<file path="config.mk">
export PLATFORM = asap7
export DESIGN_NAME = spi_xfer_arbiter
export DESIGN_NICKNAME = d
export VERILOG_FILES = /design/src/rtl/spi_arb_pkg.sv /design/src/rtl/rr_arbiter.sv /design/src/rtl/spi_xfer_arbiter.sv
export SDC_FILE = /design/constraint.sdc
export NUM_CORES = 1
export LEC_CHECK = 0
export ABC_CLOCK_PERIOD_IN_PS = 740
export BUFFER_PORTS_ARGS = -buffer_cell BUFx2_ASAP7_75t_R
export CAP_MARGIN = 40
export CORE_ASPECT_RATIO = 0.8
export CORE_MARGIN = 3
export CORE_UTILIZATION = 45
export CORNER = WC
export CTS_CLUSTER_SIZE = 30
export DETAILED_ROUTE_END_ITERATION = 12
export GPL_TIMING_DRIVEN = 0
export PLACE_DENSITY = 0.81
export SLEW_MARGIN = 20
export SYNTH_ARGS = -nofsm -noshare
export SYNTH_HDL_FRONTEND = slang
export SYNTH_HIERARCHICAL = 1
export SYNTH_MINIMUM_KEEP_SIZE = 0
export SYNTH_SLANG_ARGS = --single-unit
</file>
<file path="constraint.sdc">
# times in ps, capacitances in fF
create_clock -name i_sys_clk -period 740 [get_ports i_sys_clk]
set_input_delay 74 -clock i_sys_clk [delete_from_list [all_inputs] [get_ports i_sys_clk]]
set_output_delay 74 -clock i_sys_clk [all_outputs]
set_load 1 [all_outputs]
</file>
<file path="src/rtl/spi_arb_pkg.sv">
// rtl/spi_arb_pkg.sv - shared types and constants for the SPI transfer arbiter
package spi_arb_pkg;

    localparam int DEF_NUM_REQ     = 4;
    localparam int DEF_DATA_W      = 8;
    localparam int DEF_CFG_W       = 32;
    localparam int DEF_CFG_SETUP   = 2;
    localparam int DEF_TIMEOUT_CYC = 4096;

    // Config word byte lanes as spi_module expects them: {C1, C2, status, baud}
    localparam int CFG_C1_OFS     = 24;
    localparam int CFG_C2_OFS     = 16;
    localparam int CFG_STATUS_OFS = 8;
    localparam int CFG_BAUD_OFS   = 0;

    typedef enum logic [2:0] {
        ST_IDLE,
        ST_SETUP,
        ST_START,
        ST_WAIT,
        ST_RESP
    } arb_state_e;

    function automatic int cnt_width(input int timeout_cyc, input int setup_cyc);
        int w;
        w = $clog2(timeout_cyc);
        if ($clog2(setup_cyc) > w) w = $clog2(setup_cyc);
        if (w < 1) w = 1;
        return w;
    endfunction

endpackage

</file>
<file path="src/rtl/rr_arbiter.sv">
// rtl/rr_arbiter.sv - combinational round-robin pick starting at a pointer
module rr_arbiter #(
    parameter int  NUM_REQ = 4,
    localparam int IDX_W   = $clog2(NUM_REQ)
) (
    input  logic [NUM_REQ-1:0] i_req,
    input  logic [IDX_W-1:0]   i_ptr,
    output logic [NUM_REQ-1:0] o_grant,
    output logic [IDX_W-1:0]   o_grant_id,
    output logic               o_any
);

    localparam int SUM_W = IDX_W + 1;

    logic [SUM_W-1:0] w_sum;
    logic [IDX_W-1:0] w_idx;

    always_comb begin
        o_grant    = '0;
        o_grant_id = '0;
        o_any      = 1'b0;
        w_sum      = '0;
        w_idx      = '0;
        for (int off = 0; off < NUM_REQ; off++) begin
            w_sum = {1'b0, i_ptr} + SUM_W'(off);
            if (w_sum >= SUM_W'(NUM_REQ)) w_sum = w_sum - SUM_W'(NUM_REQ);
            w_idx = w_sum[IDX_W-1:0];
            if (!o_any && i_req[w_idx]) begin
                o_any          = 1'b1;
                o_grant[w_idx] = 1'b1;
                o_grant_id     = w_idx;
            end
        end
    end

endmodule

</file>
<file path="src/rtl/spi_xfer_arbiter.sv">
// rtl/spi_xfer_arbiter.sv - shares one spi_module master between NUM_REQ requesters
module spi_xfer_arbiter
    import spi_arb_pkg::*;
#(
    parameter int  NUM_REQ     = DEF_NUM_REQ,
    parameter int  DATA_W      = DEF_DATA_W,
    parameter int  CFG_W       = DEF_CFG_W,
    parameter int  CFG_SETUP   = DEF_CFG_SETUP,
    parameter int  TIMEOUT_CYC = DEF_TIMEOUT_CYC,
    localparam int IDX_W       = $clog2(NUM_REQ)
) (
    input  logic                      i_sys_clk,
    input  logic                      i_sys_rst,
    input  logic [NUM_REQ-1:0]        i_req_valid,
    output logic [NUM_REQ-1:0]        o_req_ready,
    input  logic [NUM_REQ*DATA_W-1:0] i_req_data,
    input  logic [NUM_REQ*CFG_W-1:0]  i_req_cfg,
    output logic [NUM_REQ-1:0]        o_rsp_valid,
    output logic [DATA_W-1:0]         o_rsp_data,
    output logic                      o_rsp_err,
    output logic [DATA_W-1:0]         o_spi_data,
    output logic [CFG_W-1:0]          o_spi_config,
    output logic                      o_spi_trans_en,
    input  logic                      i_spi_interrupt,
    input  logic [DATA_W-1:0]         i_spi_data,
    output logic                      o_busy,
    output logic [IDX_W-1:0]          o_grant_id
);

    localparam int CNT_W = cnt_width(TIMEOUT_CYC, CFG_SETUP);

    arb_state_e        r_state;
    arb_state_e        w_next_state;
    logic [IDX_W-1:0]  r_ptr;
    logic [IDX_W-1:0]  r_grant_id;
    logic [DATA_W-1:0] r_spi_data;
    logic [CFG_W-1:0]  r_spi_cfg;
    logic [CNT_W-1:0]  r_cnt;
    logic [DATA_W-1:0] r_rsp_data;
    logic              r_rsp_err;

    logic [NUM_REQ-1:0] w_grant;
    logic [IDX_W-1:0]   w_grant_id;
    logic               w_any;
    logic [DATA_W-1:0]  w_sel_data;
    logic [CFG_W-1:0]   w_sel_cfg;
    logic               w_timeout;

    rr_arbiter #(.NUM_REQ(NUM_REQ)) u_rr (
        .i_req      (i_req_valid),
        .i_ptr      (r_ptr),
        .o_grant    (w_grant),
        .o_grant_id (w_grant_id),
        .o_any      (w_any)
    );

    always_comb begin
        w_sel_data = '0;
        w_sel_cfg  = '0;
        for (int k = 0; k < NUM_REQ; k++) begin
            if (w_grant_id == IDX_W'(k)) begin
                w_sel_data = i_req_data[k*DATA_W +: DATA_W];
                w_sel_cfg  = i_req_cfg[k*CFG_W +: CFG_W];
            end
        end
    end

    // The trans_en cycle is cycle 0 of the window, so the response lands TIMEOUT_CYC cycles after it.
    assign w_timeout = (r_cnt == CNT_W'(TIMEOUT_CYC - 2));

    always_comb begin
        w_next_state   = r_state;
        o_req_ready    = '0;
        o_spi_trans_en = 1'b0;
        o_rsp_valid    = '0;
        o_busy         = (r_state != ST_IDLE);
        case (r_state)
            ST_IDLE: begin
                if (!i_sys_rst) o_req_ready = w_grant;
                if (w_any) w_next_state = ST_SETUP;
            end
            ST_SETUP: begin
                if (r_cnt == CNT_W'(CFG_SETUP - 1)) w_next_state = ST_START;
            end
            ST_START: begin
                o_spi_trans_en = 1'b1;
                w_next_state   = ST_WAIT;
            end
            ST_WAIT: begin
                if (i_spi_interrupt || w_timeout) w_next_state = ST_RESP;
            end
            ST_RESP: begin
                o_rsp_valid[r_grant_id] = 1'b1;
                w_next_state            = ST_IDLE;
            end
            default: w_next_state = ST_IDLE;
        endcase
    end

    always_ff @(posedge i_sys_clk) begin
        if (i_sys_rst) begin
            r_state    <= ST_IDLE;
            r_ptr      <= '0;
            r_grant_id <= '0;
            r_spi_data <= '0;
            r_spi_cfg  <= '0;
            r_cnt      <= '0;
            r_rsp_data <= '0;
            r_rsp_err  <= 1'b0;
        end else begin
            r_state <= w_next_state;
            case (r_state)
                ST_IDLE: begin
                    if (w_any) begin
                        r_spi_data <= w_sel_data;
                        r_spi_cfg  <= w_sel_cfg;
                        r_grant_id <= w_grant_id;
                        r_ptr      <= (w_grant_id == IDX_W'(NUM_REQ - 1)) ? '0 : w_grant_id + IDX_W'(1);
                        r_cnt      <= '0;
                    end
                end
                ST_SETUP: r_cnt <= r_cnt + CNT_W'(1);
                ST_START: r_cnt <= '0;
                ST_WAIT: begin
                    r_cnt <= r_cnt + CNT_W'(1);
                    // Completion wins over a simultaneous timeout.
                    if (i_spi_interrupt) begin
                        r_rsp_data <= i_spi_data;
                        r_rsp_err  <= 1'b0;
                    end else if (w_timeout) begin
                        r_rsp_data <= '0;
                        r_rsp_err  <= 1'b1;
                    end
                end
                default: ;
            endcase
        end
    end

    assign o_spi_data   = r_spi_data;
    assign o_spi_config = r_spi_cfg;
    assign o_grant_id   = r_grant_id;
    assign o_rsp_data   = r_rsp_data;
    assign o_rsp_err    = r_rsp_err;

endmodule

</file>
# ---- Yosys cells after proc, flatten, opt, wreduce, memory -nomap -nowiden
# Cells that the tools add are included.
dict set report op_classes {
  eq_ne 12
  magnitude_cmp 14
  reduce_logical 22
  n_mux 57
  add_sub_neg 9
  bitwise 3
}
# operator n
set op_table {}
lappend op_table {{two-way mux 32 bit} 4}
lappend op_table {{two-way mux 8 bit} 6}
lappend op_table {{one-hot mux 12 bit (3 select lines)} 1}
lappend op_table {{two-way mux 4 bit} 7}
lappend op_table {{two-way mux 2 bit} 9}
lappend op_table {{two-way mux 1 bit} 16}
lappend op_table {{less-than comparator 2 x 3 -> 1 bit, second input constant} 5}
lappend op_table {{adder 12 x 1 -> 12 bit, second input constant} 1}
lappend op_table {{== test 12 x 1 -> 1 bit, second input constant} 1}
lappend op_table {{== test 12 bit, second input constant} 1}
lappend op_table {{two-way mux 12 bit} 1}
lappend op_table {{OR 4 bit} 3}
lappend op_table {{one-hot mux 3 bit (4 select lines)} 1}
lappend op_table {{demux 1 bit (select 2 bit)} 5}
lappend op_table {{greater-or-equal comparator 2 x 1 -> 1 bit, second input constant} 5}
lappend op_table {{greater-or-equal comparator 3 bit, second input constant} 3}
lappend op_table {{two-way mux 3 bit} 3}
lappend op_table {{binary-select mux 1 bit (select 2 bit)} 4}
lappend op_table {{logical AND 1 bit} 8}
lappend op_table {{subtractor 2 x 1 -> 2 bit, second input constant} 4}
lappend op_table {{adder 2 x 2 -> 3 bit, second input constant} 2}
lappend op_table {{== test 3 x 2 -> 1 bit, second input constant} 2}
lappend op_table {{AND reduction 2 bit} 3}
lappend op_table {{nonzero test 3 bit} 2}
lappend op_table {{16 further kinds} 20}
dict set report totals {
  register_bits 68
  word_cells 125
}

# ---- Depth between registers and ports, before layout
# Gate-level depths: netlist (run 1).
dict set report depth {
  word_depth 19
  mapped_depth 12
  ltp_nobuf 9
}

# ---- Modules after synthesis
# Netlist (run 1), hierarchy kept.
# mod cells_per_inst area_per_inst_um2 seq_area_each_um2 n_inst
set by_module_without_submodules {}
lappend by_module_without_submodules {spi_xfer_arbiter 570 64.837 19.829 1}
lappend by_module_without_submodules {rr_arbiter 33 3.718 0.000 1}

# ---- Worst setup path after synthesis (run 1)
# OpenSTA, ideal clock, no wires.
dict set report synth_path {
  kind {reg-to-reg}
  startpoint {register r_ptr[1]}
  endpoint {register r_spi_cfg[25], in the netlist o_spi_config[25]}
  arrival_time_ps 532.2
  period_less_slack_ps 540.7
  path_buffers 4
  required_time_ps 731.5
  path_stages_with_launch 13
  slack_ps 199.3
  path_cell_list {DFFHQNx1 > INVx1 > BUFx12f > AO21x1 > AO21x1 > AOI22x1 > INVx1 > BUFx3 > BUFx2 > AO21x1 > AO222x2 > OA211x2 > BUFx2}
}
dict set report synth_via {
  elab_chain_len 19
  word_cells_on_any_way 46
}
# element line
set synth_rtl {}
lappend synth_rtl {{from (decl)} spi_xfer_arbiter.sv:34} ;# logic [IDX_W-1:0] r_ptr;
lappend synth_rtl {{from (signal assigned)} spi_xfer_arbiter.sv:118} ;# r_ptr <= (w_grant_id == IDX_W'(NUM_REQ - 1)) ? '0 : w_grant_id + IDX_W'(1);
lappend synth_rtl {{parallel branches: the longest is 13 deep, another holds adder 2 x 1 -> 3 bit} n/a}
lappend synth_rtl {{two-way mux 2 bit *} rr_arbiter.sv:28} ;# if (!o_any && i_req[w_idx]) begin
lappend synth_rtl {{named net w_grant_id[1]} spi_xfer_arbiter.sv:43} ;# logic [IDX_W-1:0] w_grant_id;
lappend synth_rtl {{logical NOT 2 bit} spi_xfer_arbiter.sv:61} ;# if (w_grant_id == IDX_W'(k)) begin
lappend synth_rtl {{two-way mux 32 bit (3 in series)} spi_xfer_arbiter.sv:61}
lappend synth_rtl {{two-way mux 32 bit *} spi_xfer_arbiter.sv:61}
lappend synth_rtl {{to (signal assigned)} spi_xfer_arbiter.sv:116} ;# r_spi_cfg <= w_sel_cfg;
lappend synth_rtl {{to (decl)} spi_xfer_arbiter.sv:37} ;# logic [CFG_W-1:0] r_spi_cfg;
# Mark *: on every way through the listed nets, which the timed path passes. The select of a mux whose other input is x is not followed.
# A chain may end at the register's enable or synchronous reset.

# ---- Worst setup path after layout (run 1)
dict set report layout_path {
  startpoint {register r_ptr[0]}
  endpoint {register r_spi_cfg[25], in the netlist o_spi_config[25]}
}
# The elaborated chain is that of the path after synthesis.

==> out/metrics.csv, run 1 <==
metric,value,unit
outcome,completed,
drive_gt1_share,63.1,%
critPathMaxFanout,10,
num-fill-cells,885,
die_h,17.0,um
pwr_density_cell,3850,nW/um^2
min_path_cells,2,
hold_buffers,0,
ios,236,
first_global_vias,5938,
cts.sinks,68,
post-route-min-period,614,ps
yosysTopAreaCellShare,28.9,%
numCtsBuffers,9,
clkSlewWorstSetupHoldPaths,37,ps
first_pass_iters,4,
yosys-top-cells-count,"BUFx2, AO21x1, DFFHQNx1, INVx1, AND2x2",
vias_per_cell,6.65,
drc,0,
post-cts-setup-buffers,0,
drtIter0Drc,197,
io_buffers,234,
finalSetupTns,0,ps
fin_crit_sh,83.0,%
hold_violations,0,
synthFlopType,DFFHQNx1,
syn-num-nets,778,
crit_type,flop to flop,
placementRows,39,
insertion_delay,92,ps
synthCells,603,
worst_setup_path_end_kind,flop,
gp_congestion,0.565,
arrival,702,ps
rr_worst_depth,11,
ys_async_sr_fraction,0,%
max-slew-margin-rel,68.8,%
synth.most_common_cell,BUFx2,
synth-seq-cells,68,
grt_pass1_wl,3.30,mm
die_w,19.8,um
ir_drop,1.35,mV
hpwl,1.98,mm
vias,6189,
rsz0062_at_grt,false,
root_buffer,BUFx4,
htreeDepth,3,
cts_buffer_depth,2,
grt_start_max_net_pins,13,
synth.distinct_cells,42,
holdPathEnd,r_cnt[1],
cts_resized,0,
fmax,1630,MHz
worst_pin_slew,100,ps
core-area,145,um^2
finClkSkew,6.75,ps
yosys.area.top_type,DFFHQNx1,
timing.rr.end,o_spi_config[25],
post_drt_wl_per_cell,2.44,um
wl,2.27,mm
slew_viol_final,0,
avgSynthCellArea,0.114,um^2
ys_seq_area_share,28.9,%
synthesis.area,68.6,um^2
dieArea,337,um^2
grt_use_total,7.95,%
r2r-start,r_ptr[0],
diodes,0,
yosys-top-cells-area,"DFFHQNx1, AO21x1, AND2x2",
final_nets,1023,
min_from,i_sys_rst,
hold_ws,12.5,ps
synth-warning-count,33,
hp-class,input port to flop,
initial_core_util,47.3,%
cts_tree,done,
postRouteAntennaNets,0,
area_delta_synth_final,31.0,%
setup_viol,0,
cp-start-kind,flop,
r2r_slack,126,ps
leakage,1160,nW
gr-total-overflow,0,
max-cap-violations,0,
required,828,ps
-- area by class of cell --
cell class                 instances  area [um^2]  share of cell area [%]
timing repair buffer             234         17.1                    19.0
buffer                            99         7.95                    8.85
clock inverter                     4        0.335                   0.373
tap                               78         2.27                    2.53
sequential                        68         19.8                    22.1
multi-input combinational        364         37.5                    41.7
inverter                          72         3.31                    3.69
clock buffer                      12         1.59                    1.77
-- per-layer routing --
layer  wire length [um]  share of wire, %  vias to the layer above  global-route usage [%]
M1                    -                 -                     2518                       -
M2                  679                30                     3069                    13.5
M3                  825                36                      440                    12.4
M4                  454                20                      160                    7.82
M5                  314                14                        2                    6.54
M6                    0                 0                        0                       0
M7                    0                 0                        -                       0
-- power by group --
part	leakage, nW	switching [W]	internal [W]
sequential	186	0.00000888	0.000106
combinational	938	0.0000688	0.0000957
clock	33.8	0.0000322	0.0000337
-- critical path, cell delays in order, from the launching register on --
cell,delay (ps)
DFFHQNx1,91
INVx1,53
INVx2,39
AO21x1,44
AOI22x1,51
INVx1,40
BUFx3,48
BUFx2,52
AO21x1,44
AO222x2,66
OA211x2,49
BUFx2,30
-- through the flow --
step           area [um^2]  total power, W  instances  util [%]  worst slack [ps]
2_1_floorplan         68.6        0.000242        603         -               199
3_3_place_gp          87.9        0.000284        915      60.6               142
3_5_place_dp          87.9        0.000284        915      60.6               138
4_1_cts               89.8        0.000348        931      61.9               129
5_1_grt               89.8        0.000360        931      61.9               107
6_report              89.8        0.000346        931      61.9               126
-- worst max-delay path by stage --
stage	start	endpoint	slack, ps	depth (start not counted)
3_3_place_gp	i_req_valid[0]	o_spi_config[3]	142	12
5_1_grt	r_ptr[0]	o_spi_config[25]	107	11
6_report	r_ptr[0]	o_spi_config[25]	126	11
4_1_cts	r_ptr[0]	o_spi_config[25]	129	11
2_1_floorplan	r_ptr[1]	o_spi_config[25]	199	12
3_5_place_dp	i_req_valid[0]	o_spi_config[3]	138	12
-- cells in the final DEF, fill, tap and decap left out, types with 5 or more instances in the layout --
cell and instances:
OR3x1 8, OR2x2 16, AOI21x1 5, OA211x2 46
AND3x1 14, INVx1 68, BUFx4 9, AO21x1 68
BUFx2 313, DFFHQNx1 68, OR4x1 5, AO222x2 24
BUFx3 14, AO32x1 8, NAND2x1 50, AND2x2 67
OA21x2 18
-- state kept, by name, indices dropped and copies added, names as in the netlist --
register      cells
r_ptr             2
r_cnt            12
o_grant_id        2
o_spi_config     32
o_spi_data        8
o_rsp_data        8
o_rsp_err         1
r_state           3
-- cell families after synthesis --
group | Yosys count | synth area share, %
compound gates | 182 | 30.4
xor+xnor | 3 | 0.702
buf+inv | 171 | 16.4
flops | 68 | 28.9
simple gates | 179 | 23.6
Power figures use the tool's default switching activity.
==> run 2, diff against run 1 <==
--- a/config.mk
+++ b/config.mk
@@ -5,7 +5,7 @@
 export SDC_FILE = /design/constraint.sdc
 export NUM_CORES = 1
 export LEC_CHECK = 0
-export ABC_CLOCK_PERIOD_IN_PS = 740
+export ABC_CLOCK_PERIOD_IN_PS = 610
 export BUFFER_PORTS_ARGS = -buffer_cell BUFx2_ASAP7_75t_R
 export CAP_MARGIN = 40
 export CORE_ASPECT_RATIO = 0.8
==> constraint.sdc (replaced) <==
# times in ps, capacitances in fF
create_clock -name i_sys_clk -period 610 [get_ports i_sys_clk]
set_input_delay 61 -clock i_sys_clk [delete_from_list [all_inputs] [get_ports i_sys_clk]]
set_output_delay 61 -clock i_sys_clk [all_outputs]
set_load 1 [all_outputs]
==> out/metrics.csv, run 2 (synthesis gave the netlist of run 1 again) <==
metric,value,unit
outcome,completed,
hold_ws,18.5,ps
grt_pass1_wl,3.30,mm
max_stage_delay,89,ps
ios,236,
hold_violations,0,
arrival,680,ps
die_h,17.0,um
ir_drop,1.68,mV
critPathMaxFanout,10,
cp-start-kind,flop,
postRouteAntennaNets,0,
final_nets,1027,
hpwl,1.98,mm
r2r_slack,18,ps
place_area,87.9,um^2
max-slew-margin-rel,68.5,%
post_drt_wl_per_cell,2.43,um
mostFrequentLayoutCells,"BUFx2, AO21x1, DFFHQNx1, INVx1, AND2x2",
drtIter0Drc,205,
worst_pin_slew,101,ps
first_global_vias,5941,
drc,0,
clkPwrFrac,18.9,%
max-cap-violations,0,
final_cell_area,90.1,um^2
drive_gt1_share,63.4,%
power.switching,0.000133,W
post-route-min-period,592,ps
regArea,19.8,um^2
diodes,0,
fin_crit_sh,97.0,%
clkSlewWorstSetupHoldPaths,36,ps
layout_commonest_cell,BUFx2,
crit_chain,INVx1 -> BUFx12f -> AO21x1 -> AO21x1 -> AOI22x1 -> INVx1 -> BUFx3 -> BUFx2 -> AO21x1 -> AO222x2 -> OA211x2 -> BUFx2,
grt_start_max_net_pins,13,
finClkSkew,6.72,ps
wl,2.27,mm
worst_setup_path_end_kind,flop,
io_buffers,234,
initial_core_util,47.3,%
leakage,1160,nW
numCtsBuffers,9,
seq_power_share,33.1,%
core-area,145,um^2
vias,6202,
insertion_delay,92,ps
first_pass_iters,4,
placementRows,39,
fmax,1690,MHz
die_w,19.8,um
setup_viol,0,
hp-class,input port to flop,
p_sw_share,31.7,%
gr-total-overflow,0,
cts_tree,done,
grt_use_total,7.95,%
fin_total_pwr,0.000420,W
multi_input_area,37.5,um^2
cts.sinks,68,
finalSetupTns,0,ps
htreeDepth,3,
required,698,ps
combPwrFrac,47.9,%
num-fill-cells,883,
vias_per_cell,6.63,
cpMostUsedCell,AO21x1,
root_buffer,BUFx4,
cts_buffer_depth,2,
cp_top_family,compound AO/OA/AOI/OAI gates,
dieArea,337,um^2
largest_reg_flops,32,
crit_type,flop to flop,
gp_congestion,0.565,
power.internal,0.000286,W
pwr_density_cell,4660,nW/um^2
slew_viol_final,0,
crit_buf_inv,6,
area_delta_synth_final,31.5,%
cp_slowest_cell,DFFHQNx1,
-- run 2: final timing paths --
kind,to,start,cells after the start
max,o_spi_config[25],r_ptr[1],12
min,o_rsp_err,i_spi_interrupt,3
max reg2reg,o_spi_config[25],r_ptr[1],12
min reg2reg,r_ptr[0],r_ptr[0],1
-- run 2: worst reg2reg max path, stage delays in order (launching register included) --
cell and delay, ps:
DFFHQNx1 89, INVx1 29, BUFx12f 36, AO21x1 34, AO21x1 36, AOI22x1 40
INVx1 35, BUFx3 46, BUFx2 53, AO21x1 45, AO222x2 67, OA211x2 49
BUFx2 30
-- run 2: repair_timing --
action	CTS	global route
setup buffers	0	3
resized for setup	1	0
pin swaps	0	1
endpoints found under the hold margin	2	0
endpoints found under the setup margin	1	24
hold buffers	1	0
-- run 2: layout make-up --
cell class / instances / area share [%]
sequential: 68 / 22.0
inverter: 72 / 3.69
tap: 78 / 2.52
timing repair buffer: 238 / 19.3
clock inverter: 4 / 0.372
clock buffer: 12 / 1.76
multi-input combinational: 364 / 41.6
buffer: 99 / 8.82
-- run 2: through the flow --
| stage | utilization [%] | worst slack, ps | std cells |
|---|---|---|---|
| CTS | 62.0 | 2.43 | 932 |
| global placement | 60.6 | 12.2 | 915 |
| floorplan | - | 69.3 | 603 |
| detailed placement | 60.6 | 12.7 | 915 |
| global route | 62.2 | -0.706 | 935 |
| finish | 62.2 | 18.5 | 935 |
-- run 2: power by group through the flow --
stage | clock network [W] | logic [W] | registers [W]
3_3_place_gp | 0 | 0.000201 | 0.000143
5_1_grt | 0.0000841 | 0.000213 | 0.000140
3_5_place_dp | 0 | 0.000202 | 0.000143
4_1_cts | 0.0000808 | 0.000202 | 0.000139
6_report | 0.0000796 | 0.000201 | 0.000139
2_1_floorplan | 0 | 0.000152 | 0.000142
-- run 2: routing by layer --
metal / wire length [um] / up-vias / track usage (%)
M4: 459 / 158 / 7.82
M7: 0 / - / 0
M5: 311 / 0 / 6.53
M6: 0 / 0 / 0
M3: 825 / 447 / 12.4
M1: - / 2526 / -
M2: 675 / 3071 / 13.5
==> run 3, diff against run 2 <==
--- a/config.mk
+++ b/config.mk
@@ -10,12 +10,12 @@
 export CAP_MARGIN = 40
 export CORE_ASPECT_RATIO = 0.8
 export CORE_MARGIN = 3
-export CORE_UTILIZATION = 45
+export CORE_UTILIZATION = 50
 export CORNER = WC
 export CTS_CLUSTER_SIZE = 30
 export DETAILED_ROUTE_END_ITERATION = 12
 export GPL_TIMING_DRIVEN = 0
-export PLACE_DENSITY = 0.81
+export PLACE_DENSITY = 0.88
 export SLEW_MARGIN = 20
 export SYNTH_ARGS = -nofsm -noshare
 export SYNTH_HDL_FRONTEND = slang
==> constraint.sdc (replaced) <==
# times in ps, capacitances in fF
create_clock -name i_sys_clk -period 610 [get_ports i_sys_clk]
set_input_delay 91.5 -clock i_sys_clk [delete_from_list [all_inputs] [get_ports i_sys_clk]]
set_output_delay 91.5 -clock i_sys_clk [all_outputs]
set_load 1 [all_outputs]
==> out/metrics.csv, run 3 (synthesis gave the netlist of run 1 again) <==
metric,value,unit
dieArea,314,um^2
worst_setup_path_end_kind,flop,
cpMostUsedCell,AO21x1,
grt_pass1_wl,3.40,mm
cp_slowest_cell,DFFHQNx1,
cts_tree,done,
pwr_density_cell,4510,nW/um^2
die_h,16.5,um
worst_slack,24.9,ps
placementRows,37,
drive_gt1_share,63.2,%
worst_pin_slew,102,ps
finClkSkew,5.94,ps
postRouteAntennaNets,0,
required,699,ps
mostFrequentLayoutCells,"BUFx2, AO21x1, DFFHQNx1, INVx1, AND2x2",
drc,0,
rsz0062_at_grt,false,
critPathMaxFanout,10,
largest_reg_flops,32,
htreeDepth,3,
combPwrFrac,50.0,%
root_buffer,BUFx4,
final_nets,1024,
leakage,1150,nW
p_sw_share,32.3,%
fmax,1710,MHz
arrival,675,ps
power.internal,0.000271,W
die_w,19.1,um
insertion_delay,91,ps
crit_type,flop to flop,
io_buffers,234,
cp_top_family,compound AO/OA/AOI/OAI gates,
slew_viol_final,0,
max-slew-margin-rel,68.1,%
grt_use_total,8.73,%
diodes,0,
power.switching,0.000130,W
crit_buf_inv,6,
grt_start_max_net_pins,11,
gp_congestion,0.571,
dr.max_layer_used,M5,
first_global_vias,6173,
outcome,completed,
finalSetupTns,0,ps
hp-class,input port to flop,
drtIter0Drc,203,
dr_wl_m3,917,um
clkPwrFrac,15.3,%
post_drt_wl_per_cell,2.50,um
clkSlewWorstSetupHoldPaths,31,ps
hpwl,2.01,mm
setup_viol,0,
fin_crit_sh,95.9,%
ios,236,
hold_ws,31.3,ps
core-area,130,um^2
m4WireLength,438,um
cts.sinks,68,
vias,6255,
wl,2.32,mm
cp-start-kind,flop,
post-route-min-period,585,ps
initial_core_util,52.7,%
ir_drop,1.50,mV
numCtsBuffers,9,
vias_per_cell,6.75,
layout_commonest_cell,BUFx2,
gr-total-overflow,0,
area_delta_synth_final,30.1,%
first_pass_iters,4,
seq_power_share,34.6,%
crit_chain,INVx1 -> BUFx12f -> AO21x1 -> AO21x1 -> AOI22x1 -> INVx1 -> BUFx3 -> BUFx2 -> AO21x1 -> AO222x2 -> OA211x2 -> BUFx2,
cts_buffer_depth,2,
wl_m2,640,um
max-cap-violations,0,
max_stage_delay,89,ps
dp_slack,-3.63,ps
hold_violations,0,
num-fill-cells,709,
-- run 3: layout make-up --
| cell class | instances | area [um^2] | share of cell area [%] |
|---|---|---|---|
| Multi-Input combinational cell | 364 | 37.5 | 42.0 |
| Sequential cell | 68 | 19.8 | 22.2 |
| Timing Repair Buffer | 235 | 17.1 | 19.2 |
| Buffer | 99 | 7.95 | 8.91 |
| Inverter | 72 | 3.32 | 3.73 |
| Tap cell | 74 | 2.16 | 2.42 |
| Clock buffer | 13 | 1.21 | 1.36 |
| Clock inverter | 2 | 0.146 | 0.163 |
-- run 3: per-layer routing --
metal | GRT usage (%) | vias up
M5 | 6.85 | 0
M6 | 0 | 0
M1 | - | 2519
M4 | 8.08 | 156
M7 | 0 | -
M2 | 13.9 | 3098
M3 | 15.0 | 482
-- run 3: final timing paths --
| check | startpoint | to | slack, ps | cells past startpoint |
|---|---|---|---|---|
| worst min register to register | r_ptr[0] | r_ptr[0] | 93 | 1 |
| worst max register to register | r_ptr[1] | o_spi_config[4] | 25 | 12 |
| worst max-delay path | r_ptr[1] | o_spi_config[4] | 25 | 12 |
| worst min-delay path | i_sys_rst | r_cnt[1] | 31 | 2 |
-- run 3: what timing repair did --
action                                  in CTS  in global routing
setup buffers                                0                  1
hold buffers                                 0                  0
resized for setup                            0                  1
endpoints found under the setup margin       0                 23
-- run 3: power groups by stage --
| stage | Clock (W) | Sequential (W) | Combinational [W] |
|---|---|---|---|
| 3_5_place_dp | 0 | 0.000143 | 0.000202 |
| 5_1_grt | 0.0000661 | 0.000140 | 0.000212 |
| 6_report | 0.0000617 | 0.000139 | 0.000201 |
| 3_3_place_gp | 0 | 0.000143 | 0.000199 |
| 4_1_cts | 0.0000627 | 0.000139 | 0.000202 |
| 2_1_floorplan | 0 | 0.000142 | 0.000152 |
-- run 3: worst reg2reg max path: cells and delay by family, from the launching register on --
family | cells | stage delay, ps
compound gates | 6 | 264
buf+inv | 6 | 232
flops | 1 | 89
-- run 3: through the flow --
| stage | power [W] | area, um^2 | std cells | util, % |
|---|---|---|---|---|
| 2_1_floorplan | 0.000294 | 68.6 | 603 | - |
| 3_3_place_gp | 0.000342 | 87.8 | 911 | 67.5 |
| 5_1_grt | 0.000418 | 89.2 | 927 | 68.6 |
| 6_report | 0.000403 | 89.2 | 927 | 68.6 |
| 3_5_place_dp | 0.000345 | 87.8 | 911 | 67.5 |
| 4_1_cts | 0.000404 | 89.1 | 926 | 68.6 |
